--- src/rtl/trigger_sequencer.sv ---
// Multi-stage trigger sequencer: walks NST qualifying stages, optional post-trigger delay, one-cycle capture-start pulse.
// Optional stage timeout is enabled with `define TRIGGER_SEQUENCER_TIMEOUT_EN.
module trigger_sequencer #(
    parameter int NEV = 4,
    parameter int NST = 4,
    parameter int CNW = 16
) (
    input  logic                   clk,
    input  logic                   rst,
    input  logic                   ctl_arm,
    input  logic                   ctl_abort,
    input  logic [NST*NEV-1:0]     cfg_sel,
    input  logic [NST*CNW-1:0]     cfg_cnt,
    input  logic [NST-1:0]         cfg_lst,
    input  logic [CNW-1:0]         cfg_dly,
`ifdef TRIGGER_SEQUENCER_TIMEOUT_EN
    input  logic [CNW-1:0]         cfg_tmo,
`endif
    input  logic                   sti_transfer,
    input  logic [NEV-1:0]         evt_in,
    output logic                   sts_arm,
    output logic [$clog2(NST)-1:0] sts_stg,
    output logic                   sts_trg,
    output logic                   sts_dne
);
    localparam int SW = $clog2(NST);

    typedef enum logic [1:0] {IDLE, ARMED, DELAY, DONE} state_t;

    state_t         state;
    logic [CNW-1:0] occ;
    logic [CNW-1:0] dcnt;
    logic [NEV-1:0] sel;
    logic [CNW-1:0] cnt;
    logic           qual;
    logic           met;
    logic           last;
    logic           dly_hit;
    logic           tmo_fire;

    assign sel  = cfg_sel[int'(sts_stg)*NEV +: NEV];
    assign cnt  = cfg_cnt[int'(sts_stg)*CNW +: CNW];
    assign qual = sti_transfer & (|sel) & ((evt_in & sel) == sel);
    // Widened compares: occ+1 and dcnt+1 never wrap, and cnt of 0 or 1 meets on the first hit.
    assign met     = ({1'b0, occ} + 1'b1) >= {1'b0, cnt};
    assign last    = cfg_lst[sts_stg] | (sts_stg == SW'(NST-1));
    assign dly_hit = ({1'b0, dcnt} + 1'b1) >= {1'b0, cfg_dly};

`ifdef TRIGGER_SEQUENCER_TIMEOUT_EN
    logic [CNW-1:0] tcnt;

    assign tmo_fire = (state == ARMED) && sti_transfer && !qual && (sts_stg != '0) &&
                      (cfg_tmo != '0) && (({1'b0, tcnt} + 1'b1) >= {1'b0, cfg_tmo});

    always_ff @(posedge clk or posedge rst) begin
        if (rst)
            tcnt <= '0;
        else if (ctl_abort || ctl_arm || state != ARMED || sts_stg == '0)
            tcnt <= '0;
        else if (sti_transfer) begin
            if (qual || tmo_fire)
                tcnt <= '0;
            else if (tcnt != '1)
                tcnt <= tcnt + 1'b1;
        end
    end
`else
    assign tmo_fire = 1'b0;
`endif

    always_ff @(posedge clk or posedge rst) begin
        if (rst) begin
            state   <= IDLE;
            sts_stg <= '0;
            occ     <= '0;
            dcnt    <= '0;
            sts_arm <= 1'b0;
            sts_trg <= 1'b0;
            sts_dne <= 1'b0;
        end else begin
            sts_trg <= 1'b0;
            if (ctl_abort) begin
                state   <= IDLE;
                sts_stg <= '0;
                occ     <= '0;
                dcnt    <= '0;
                sts_arm <= 1'b0;
                sts_dne <= 1'b0;
            end else if (ctl_arm) begin
                // The sample in the arm cycle is deliberately not evaluated.
                state   <= ARMED;
                sts_stg <= '0;
                occ     <= '0;
                dcnt    <= '0;
                sts_arm <= 1'b1;
                sts_dne <= 1'b0;
            end else begin
                case (state)
                    ARMED: begin
                        if (qual) begin
                            if (!met)
                                occ <= occ + 1'b1;
                            else if (!last) begin
                                sts_stg <= sts_stg + 1'b1;
                                occ     <= '0;
                            end else if (cfg_dly == '0) begin
                                state   <= DONE;
                                sts_trg <= 1'b1;
                                sts_arm <= 1'b0;
                                sts_dne <= 1'b1;
                            end else begin
                                state <= DELAY;
                                dcnt  <= '0;
                            end
                        end else if (tmo_fire) begin
                            sts_stg <= '0;
                            occ     <= '0;
                        end
                    end
                    DELAY: begin
                        if (sti_transfer) begin
                            if (dly_hit) begin
                                state   <= DONE;
                                sts_trg <= 1'b1;
                                sts_arm <= 1'b0;
                                sts_dne <= 1'b1;
                            end else if (dcnt != '1)
                                dcnt <= dcnt + 1'b1;
                        end
                    end
                    default: ;
                endcase
            end
        end
    end
endmodule

--- config.mk ---
export PLATFORM = asap7
export DESIGN_NAME = trigger_sequencer
export DESIGN_NICKNAME = d
export VERILOG_FILES = /design/src/rtl/trigger_sequencer.sv
export SDC_FILE = /design/constraint.sdc
export NUM_CORES = 1
export LEC_CHECK = 0
export BUFFER_PORTS_ARGS = -buffer_cell BUFx2_ASAP7_75t_R
export CAP_MARGIN = 20
export CELL_PAD_IN_SITES_DETAIL_PLACEMENT = 1
export CELL_PAD_IN_SITES_GLOBAL_PLACEMENT = 2
export CORE_MARGIN = 1.2
export CORE_UTILIZATION = 38
export CORNER = BC
export CTS_CLUSTER_SIZE = 30
export DETAILED_ROUTE_END_ITERATION = 10
export PLACE_DENSITY_LB_ADDON = 0.1
export SYNTH_ARGS = -nofsm -noshare
export SYNTH_HDL_FRONTEND = slang
export SYNTH_SLANG_ARGS = --single-unit
export TNS_END_PERCENT = 1
--- constraint.sdc ---
# times in ps, capacitances in fF
create_clock -name clk -period 946 [get_ports clk]
set_clock_uncertainty 20 [all_clocks]
set_input_delay 283.8 -clock clk [delete_from_list [all_inputs] [get_ports clk]]
set_output_delay 283.8 -clock clk [all_outputs]
set_load 1 [all_outputs]
==> results.yml, run 1 <==
outcome:
  status: "completed"
clocking:
  htreeDepth: 2
  cts_root_buf: "BUFx4"
  cts_max_path_buffers: 2
  clk_latency_ps: 45
  cts_made_buffers: 5
  clkSlewWorstSetupHoldPaths_ps: 21
  post-cts-setup-buffers: 0
  cts_hold_buf: 0
  cts_tree: "built"
  cts_sinks: 39
  cts.repair.resized: 0
finish:
  layout_commonest_cell: "BUFx2"
  syn_to_final_growth_pct: 14.9
  n_antenna_cell: 0
  final_cell_mix: "112 x BUFx2, 79 x INVx1, 43 x OA211x2, 42 x NAND2x1"
  finish.net_count: 828
  fillers: 1286
  drive_gt1_share_pct: 42.0
logic_synthesis:
  syn_inst: 595
  synth_area_leaders: "DFFASRHQNx1 21%, OA211x2 7.1%, NAND2x1 5.2%, INVx1 4.9%, AO21x1 4.3%"
  synth_top_flop_cell: "DFFASRHQNx1"
  ys_seq_area_share_pct: 20.9
  synthArstFlopShare_pct: 100
  synth_seq_cells: 39
  synth_top_area_cell: "DFFASRHQNx1"
  syn_area_um2: 70.8
  yosys_warnings: 1
  synth_top_area_share_pct: 20.9
  avgSynthCellArea_um2: 0.119
  synth_cell_types: 47
setup_path:
  cp_num_buf_inv: 1
  critPathLaunch: "cfg_dly[8]"
  worst-setup-path-type: "input port to register"
  cp-end-kind: "register"
  path_cells: "BUFx2, XOR2x2, OR3x1, OA211x2, AO221x1, AO221x1, OAI21x1, AOI221x1, AOI221x1, NOR2x2, AO32x1"
  critPathMaxStageDelay_ps: 74
  path_max_fanout: 17
  crit_family: "compound AO/OA/AOI/OAI gates"
  cp_data_required_time_ps: 965
  arrival_ps: 611
  cpMaxStageDelayCell: "AOI221x1"
  timing.rr.start: "sts_stg[0]"
  start_kind: "input port"
timing:
  drv_slew: 0
  finalHoldViolations: 0
  rsz0062_at_grt: "false"
  min_period_ps: 592
  period_share_pct: 62.5
  fin_setup_tns_ps: 0
  max_freq_ghz: 1.69
  relSlewSlack_pct: 49.1
  finalSetupViolCount: 0
  worst_slew_pin_slew_ps: 163
  whs_ps: 20.0
floorplanning:
  start_util_pct: 39.5
  ios: 114
  fp.coreArea_um2: 179
  fp-row-count: 49
  die_x_um: 16.0
  die_height_um: 16.0
  dieArea_um2: 257
pwr:
  power_switching_mw: 0.0512
  netSwitchingFraction_pct: 38.1
  leakagePower_nw: 46.2
  p_int_mw: 0.0832
  p_comb_share_pct: 36.6
  seqPwrFrac_pct: 29.4
  max-vdd-ir-drop_uv: 603
  cellPowerDensity_nw_per_um2: 1650
  power.share.clock_pct: 34.0
routing:
  viasPerCell: 7.31
  post_drt_wl_per_cell_um: 2.26
  drc: 0
  dr_wl_m4_um: 189
  m3_wirelength_um: 829
  drtAntennaViolNets: 0
  drt-pass1-iter-count: 4
  wl_m2_um: 750
  drtIter0Drc: 169
  routed_wl_um: 1850
  dr_total_vias: 5973
run:
  drv_cap: 0
worst_hold_path:
  hp-class: "register to register"
  worstHoldStart: "sts_arm"
grt:
  grt_max_degree: 70
  grt_pass1_wl_um: 2880
  grt_overflow: 0
  grt_pass1_vias: 5766
  grt_util_all_layers_pct: 8.50
placement:
  portBuffers: 112
  routabilityCongestion: 0.563
  hpwl_um: 1440
==> path summary, 6_finish.rpt <==
| kind | to | slack (ps) | cells after the start |
|---|---|---|---|
| min | sts_arm | 20 | 1 |
| min in group asynchronous | occ[8] | 242 | 3 |
| max | dcnt[11] | 354 | 11 |
| max reg2reg | dcnt[11] | 389 | 10 |
| max in group asynchronous | occ[6] | 634 | 3 |
| min reg2reg | sts_arm | 20 | 1 |
==> cells by family after synthesis <==
group	Yosys count	synth area share, %
and+or+nand+nor	210	27.8
buffers and inverters	116	9.56
adders and majority gates	3	0.659
AOI/OAI and AO/OA	205	36.2
xor gates and xnor gates	21	4.76
other	1	0.0618
DFF	39	20.9
==> synthesized netlist by cell type (4+ instances only) <==
library cell,instances
BUFx4f,4
NAND2x1,42
AOI21x1,12
INVx1,79
OAI21x1,24
NOR2x1,22
OR4x1,19
AND2x2,32
DFFASRHQNx1,39
AO211x2,11
AO32x1,12
XNOR2x2,12
BUFx2,25
NOR3x1,4
OA211x2,43
XOR2x2,9
AND3x1,15
OR5x1,5
OR2x2,23
AO21x1,35
AO22x1,6
NAND3x1,4
OA21x2,27
OR3x1,32
OAI22x1,7
BUFx6f,6
OA22x2,5
AOI211x1,8
==> area by class of cell <==
cell class                      instances  area [µm²]  area share [%]
Clock inverter                          2       0.175           0.215
Multi-Input combinational cell        439        49.2            60.5
Clock buffer                            6       0.744           0.915
Timing Repair Buffer                  114        8.34            10.3
Inverter                               80        3.51            4.32
Tie cell                               39        1.71            2.10
Tap cell                               98        2.86            3.52
Sequential cell                        39        14.8            18.2
==> sequential cells by signal, summed over array words and instances (netlist names) <==
register	cells
occ	16
sts_stg	2
state	2
sts_trg	1
sts_dne	1
sts_arm	1
dcnt	16
==> metal layers <==
layer | vias to the layer above | track usage, % | part of all wire, %
M3 | 306 | 15.7 | 45
M5 | 0 | 2.61 | 4.2
M7 | - | 0 | 0
M1 | 2340 | - | -
M6 | 0 | 0 | 0
M4 | 67 | 3.74 | 10
M2 | 3260 | 19.5 | 41
==> per-stage QoR <==
| stage | cell area, µm² | util, % | total power, mW | setup WS (ps) | std cells |
|---|---|---|---|---|---|
| 2_1_floorplan | 72.4 | - | 0.0750 | 396 | 633 |
| 3_3_place_gp | 80.4 | 44.8 | 0.0891 | 311 | 809 |
| 3_5_place_dp | 80.4 | 44.8 | 0.0900 | 308 | 809 |
| 4_1_cts | 81.3 | 45.3 | 0.135 | 354 | 817 |
| 5_1_grt | 81.3 | 45.3 | 0.140 | 339 | 817 |
| 6_report | 81.3 | 45.3 | 0.134 | 354 | 817 |
==> power by group through the flow <==
| stage | Sequential [mW] | Clock [mW] | Combinational [mW] |
|---|---|---|---|
| 5_1_grt | 0.0396 | 0.0488 | 0.0519 |
| 2_1_floorplan | 0.0398 | 0 | 0.0352 |
| 4_1_cts | 0.0395 | 0.0466 | 0.0494 |
| 3_5_place_dp | 0.0407 | 0 | 0.0493 |
| 6_report | 0.0395 | 0.0458 | 0.0492 |
| 3_3_place_gp | 0.0406 | 0 | 0.0485 |
(Power assumes the default switching activity.)
==> run 2: changes to the inputs <==
- CORE_UTILIZATION: 38 -> 36
- clock period: 946 -> 590 ps (I/O delays scaled with it)
==> run 2 against run 1 <==
Sequential power increased by 61%. Sequential share of layout area down 0.15 points. Setup slack got worse by 250 ps. Flip-flop and latch count unchanged. Non-clock buffer count is 3 higher. Critical path depth is the same.
==> results.yml, run 2 (same netlist as run 1, synthesis figures left out) <==
outcome:
  status: "completed"
clocking:
  post-cts-setup-buffers: 0
  cts_made_buffers: 5
  cts_tree: "built"
  cts_root_buf: "BUFx4"
  cts.repair.resized: 0
  clkSlewWorstSetupHoldPaths_ps: 19
  cts_max_path_buffers: 2
  cts_sinks: 39
  htreeDepth: 2
  cts_hold_buf: 0
  clk_latency_ps: 44
routing:
  drt-pass1-iter-count: 2
  dr_total_vias: 6049
  viasPerCell: 7.34
  drtAntennaViolNets: 0
  drtIter0Drc: 133
  routed_wl_um: 1850
  dr_wl_m4_um: 171
  wl_m2_um: 752
  drc: 0
  m3_wirelength_um: 846
  post_drt_wl_per_cell_um: 2.25
setup_path:
  worst-setup-path-type: "register to register"
  arrival_ps: 495
  cp-end-kind: "register"
  start_kind: "register"
  path_max_fanout: 25
  worstRegToRegCells: 11
  cp_data_required_time_ps: 601
pwr:
  cellPowerDensity_nw_per_um2: 2850
  max-vdd-ir-drop_uv: 956
  total_power_mw: 0.233
  leakagePower_nw: 46.9
placement:
  dp.cells: 816
  dp_slack_ps: 82.2
  portBuffers: 112
  placed_area_um2: 80.7
  routabilityCongestion: 0.550
  hpwl_um: 1470
finish:
  design_area_um2: 82.0
  drive_gt1_share_pct: 42.2
  fillers: 1344
  largestRegisters: "dcnt (16), occ (16)"
  layout_commonest_cell: "BUFx2"
  n_antenna_cell: 0
  final_util_pct: 42.7
  syn_to_final_growth_pct: 15.8
  final_cell_mix: "112 x BUFx2, 79 x INVx1, 43 x OA211x2, 42 x NAND2x1"
  final_cells: 824
  finish.net_count: 831
grt:
  grt_util_all_layers_pct: 8.42
  grt_max_degree: 69
  grt_pass1_vias: 5891
  grt_pass1_wl_um: 2910
  grt_overflow: 0
floorplanning:
  fp-row-count: 51
  start_util_pct: 36.9
  ios: 114
  fp.coreArea_um2: 192
  dieArea_um2: 270
  die_x_um: 16.4
  die_height_um: 16.4
timing:
  setup_ws_ps: 106
  finalHoldViolations: 0
  min_period_ps: 484
  rsz0062_at_grt: "false"
  whs_ps: 20.3
  finalSetupViolCount: 0
  max_freq_ghz: 2.07
  relSlewSlack_pct: 51.0
  fin_setup_tns_ps: 0
  period_share_pct: 82.1
  worst_slew_pin_slew_ps: 157
  drv_slew: 0
worst_hold_path:
  hp-class: "register to register"
  holdPathStages: 1
run:
  drv_cap: 0
==> run 2: worst paths after layout <==
path | start | endpoint | slack (ps)
worst max-delay path | sts_stg[0] | occ[7] | 106
max in group asynchronous | rst | state[1] | 382
min in group asynchronous | rst | occ[8] | 138
worst min-delay path | sts_arm | sts_arm | 20
worst max register to register | sts_stg[0] | occ[7] | 106
worst min register to register | sts_arm | sts_arm | 20
==> run 2: worst max-delay path, cell delays in order (launching register included) <==
cell and delay [ps]:
DFFASRHQNx1 41, BUFx3 30, INVx1 62, OA211x2 61, OR2x2 20, AND3x1 16
OR4x1 27, AO221x2 31, AND2x2 21, OR4x1 74, OA211x2 45, NOR2x1 8
==> run 2: metal layers <==
layer	vias up	share of wire, %	global-route usage [%]
M4	75	9.2	3.40
M7	-	0	0
M1	2346	-	-
M2	3354	41	18.9
M6	0	0	0
M3	272	46	16.2
M5	2	4.5	2.62
==> run 2: layout make-up <==
class	instances	area [µm²]	area share [%]
Tap cell	102	2.97	3.63
Clock buffer	8	1.21	1.48
Tie cell	39	1.71	2.08
Timing Repair Buffer	117	8.60	10.5
Inverter	80	3.51	4.29
Sequential cell	39	14.8	18.0
Multi-Input combinational cell	439	49.2	60.0
==> run 2: report_power, final <==
group          internal, mW  switching [mW]
sequential           0.0600         0.00339
combinational        0.0395          0.0394
clock                0.0545          0.0365
==> run 3: changes to the inputs <==
- clock period: 590 -> 500 ps (I/O delays scaled with it)
==> run 3 against run 2 <==
Cell count up 0.85%. Die area unchanged. Core utilization is 0.17 points higher. Power is 9.5% higher. Clock power is 4.4% lower. Setup slack worse by 34 ps. Count of clock-buffer cells in the layout is 2 lower.
==> results.yml, run 3 (same netlist as run 1, synthesis figures left out) <==
setup_path:
  crit_top_cell: "OR4x1"
  rr_endpoint: "occ[11]"
  path_max_fanout: 22
  cp_data_required_time_ps: 510
  path_cells: "OR5x1, NOR3x1, AND3x1, AOI211x1, OR4x1, AO221x2, AND2x2, OR4x1, BUFx3, OR4x1, OAI21x1"
  start_kind: "register"
  arrival_ps: 439
  worstRegToRegCells: 11
  cp_num_buf_inv: 1
  timing.rr.start: "occ[2]"
  critPathMaxStageDelay_ps: 68
  worst-setup-path-type: "register to register"
  cpMaxStageDelayCell: "OR5x1"
  cp-end-kind: "register"
  regToRegSetupSlack_ps: 72
  crit_family: "simple AND/OR/NAND/NOR gates"
floorplanning:
  fp-row-count: 51
  start_util_pct: 36.9
  fp.coreArea_um2: 192
  die_height_um: 16.4
  dieArea_um2: 270
  die_x_um: 16.4
  ios: 114
timing:
  drv_slew: 0
  max_freq_ghz: 2.34
  whs_ps: 19.3
  setup_ws_ps: 71.8
  finalSetupViolCount: 0
  fin_setup_tns_ps: 0
  finalHoldViolations: 0
  worst_slew_pin_slew_ps: 130
  min_period_ps: 428
  rsz0062_at_grt: "false"
  relSlewSlack_pct: 59.5
  period_share_pct: 85.6
pwr:
  p_comb_share_pct: 36.7
  total_power_mw: 0.255
  power.share.clock_pct: 34.0
  cellPowerDensity_nw_per_um2: 3100
  leakagePower_nw: 47.5
  p_int_mw: 0.158
  netSwitchingFraction_pct: 38.1
  power_switching_mw: 0.0973
  seqPwrFrac_pct: 29.3
  max-vdd-ir-drop_uv: 1130
routing:
  drtIter0Drc: 134
  drt-pass1-iter-count: 4
  dr_wl_m4_um: 174
  drtAntennaViolNets: 0
  viasPerCell: 7.27
  routed_wl_um: 1860
  dr_total_vias: 6042
  wl_m2_um: 768
  post_drt_wl_per_cell_um: 2.24
  m3_wirelength_um: 844
  drc: 0
grt:
  grt_pass1_wl_um: 2950
  grt_overflow: 0
  grt_util_all_layers_pct: 8.42
  grt_max_degree: 40
  grt_pass1_vias: 6059
clocking:
  cts_sinks: 39
  post-cts-setup-buffers: 0
  cts_root_buf: "BUFx4"
  cts_made_buffers: 5
  clk_latency_ps: 44
  cts.repair.resized: 0
  cts_tree: "built"
  htreeDepth: 2
  clkSlewWorstSetupHoldPaths_ps: 20
  cts_max_path_buffers: 2
  cts_hold_buf: 0
placement:
  routabilityCongestion: 0.548
  portBuffers: 112
  dp_slack_ps: 52.6
  hpwl_um: 1500
finish:
  layout_commonest_cell: "BUFx2"
  final_cell_mix: "112 x BUFx2, 79 x INVx1, 43 x OA211x2, 42 x NAND2x1"
  fillers: 1351
  regArea_um2: 14.8
  drive_gt1_share_pct: 42.8
  largestRegisters: "dcnt (16), occ (16)"
  n_antenna_cell: 0
  finish.net_count: 838
  multi_input_area_um2: 49.2
  syn_to_final_growth_pct: 16.3
worst_hold_path:
  hp-class: "register to register"
  holdPathEnd: "sts_arm"
  worstHoldStart: "sts_arm"
  holdPathStages: 1
outcome:
  status: "completed"
run:
  drv_cap: 0
## run 3: changes by cell type in the layout (fill, tap and decap cells not counted)
cell / previous run / this run
BUFx12: 3 / 1
BUFx3: 5 / 12
INVx3: 0 / 1
INVx5: 0 / 1
## run 3: worst max path at each step
stage | from | end | slack (ps) | depth (start not counted)
6_report | occ[2] | occ[11] | 72 | 11
5_1_grt | occ[2] | occ[11] | 59 | 11
4_1_cts | occ[2] | occ[11] | 74 | 11
3_5_place_dp | cfg_cnt[24] | dcnt[11] | 53 | 12
3_3_place_gp | cfg_cnt[24] | dcnt[11] | 52 | 12
2_1_floorplan | cfg_cnt[14] | occ[11] | 84 | 11
## run 3: power groups by stage
| stage | sequential, mW | clock, mW | combinational [mW] |
|---|---|---|---|
| after floorplan | 0.0753 | 0 | 0.0665 |
| after global placement | 0.0769 | 0 | 0.0926 |
| after detailed placement | 0.0769 | 0 | 0.0939 |
| after CTS | 0.0748 | 0.0881 | 0.0941 |
| after global routing | 0.0750 | 0.0919 | 0.0989 |
| final | 0.0747 | 0.0869 | 0.0937 |
## run 3: layout make-up
class | count | share of cell area, %
Clock buffer | 6 | 0.904
Clock inverter | 2 | 0.213
Inverter | 80 | 4.27
Multi-Input combinational cell | 439 | 59.8
Sequential cell | 39 | 18.0
Tap cell | 102 | 3.62
Tie cell | 39 | 2.07
Timing Repair Buffer | 124 | 11.2
## run 3: routing by layer
| layer | share of wire [%] | vias to the layer above | GRT usage, % |
|---|---|---|---|
| M7 | 0 | - | 0 |
| M6 | 0 | 0 | 0 |
| M5 | 3.8 | 0 | 2.17 |
| M4 | 9.4 | 64 | 3.57 |
| M3 | 45 | 300 | 16.2 |
| M2 | 41 | 3318 | 19.2 |
| M1 | - | 2360 | - |
## run 3: metrics by stage
step	cells	cell area, µm²	util (%)
2_1_floorplan	633	72.4	-
3_3_place_gp	823	81.4	42.4
3_5_place_dp	823	81.4	42.4
4_1_cts	831	82.3	42.9
5_1_grt	831	82.3	42.9
6_report	831	82.3	42.9
## run 3: worst register-to-register path, stage by stage (launching register included)
cell and delay [ps]:
DFFASRHQNx1 61, OR5x1 68, NOR3x1 36, AND3x1 29, AOI211x1 21, OR4x1 29
AO221x2 30, AND2x2 22, OR4x1 26, BUFx3 28, OR4x1 37, OAI21x1 7
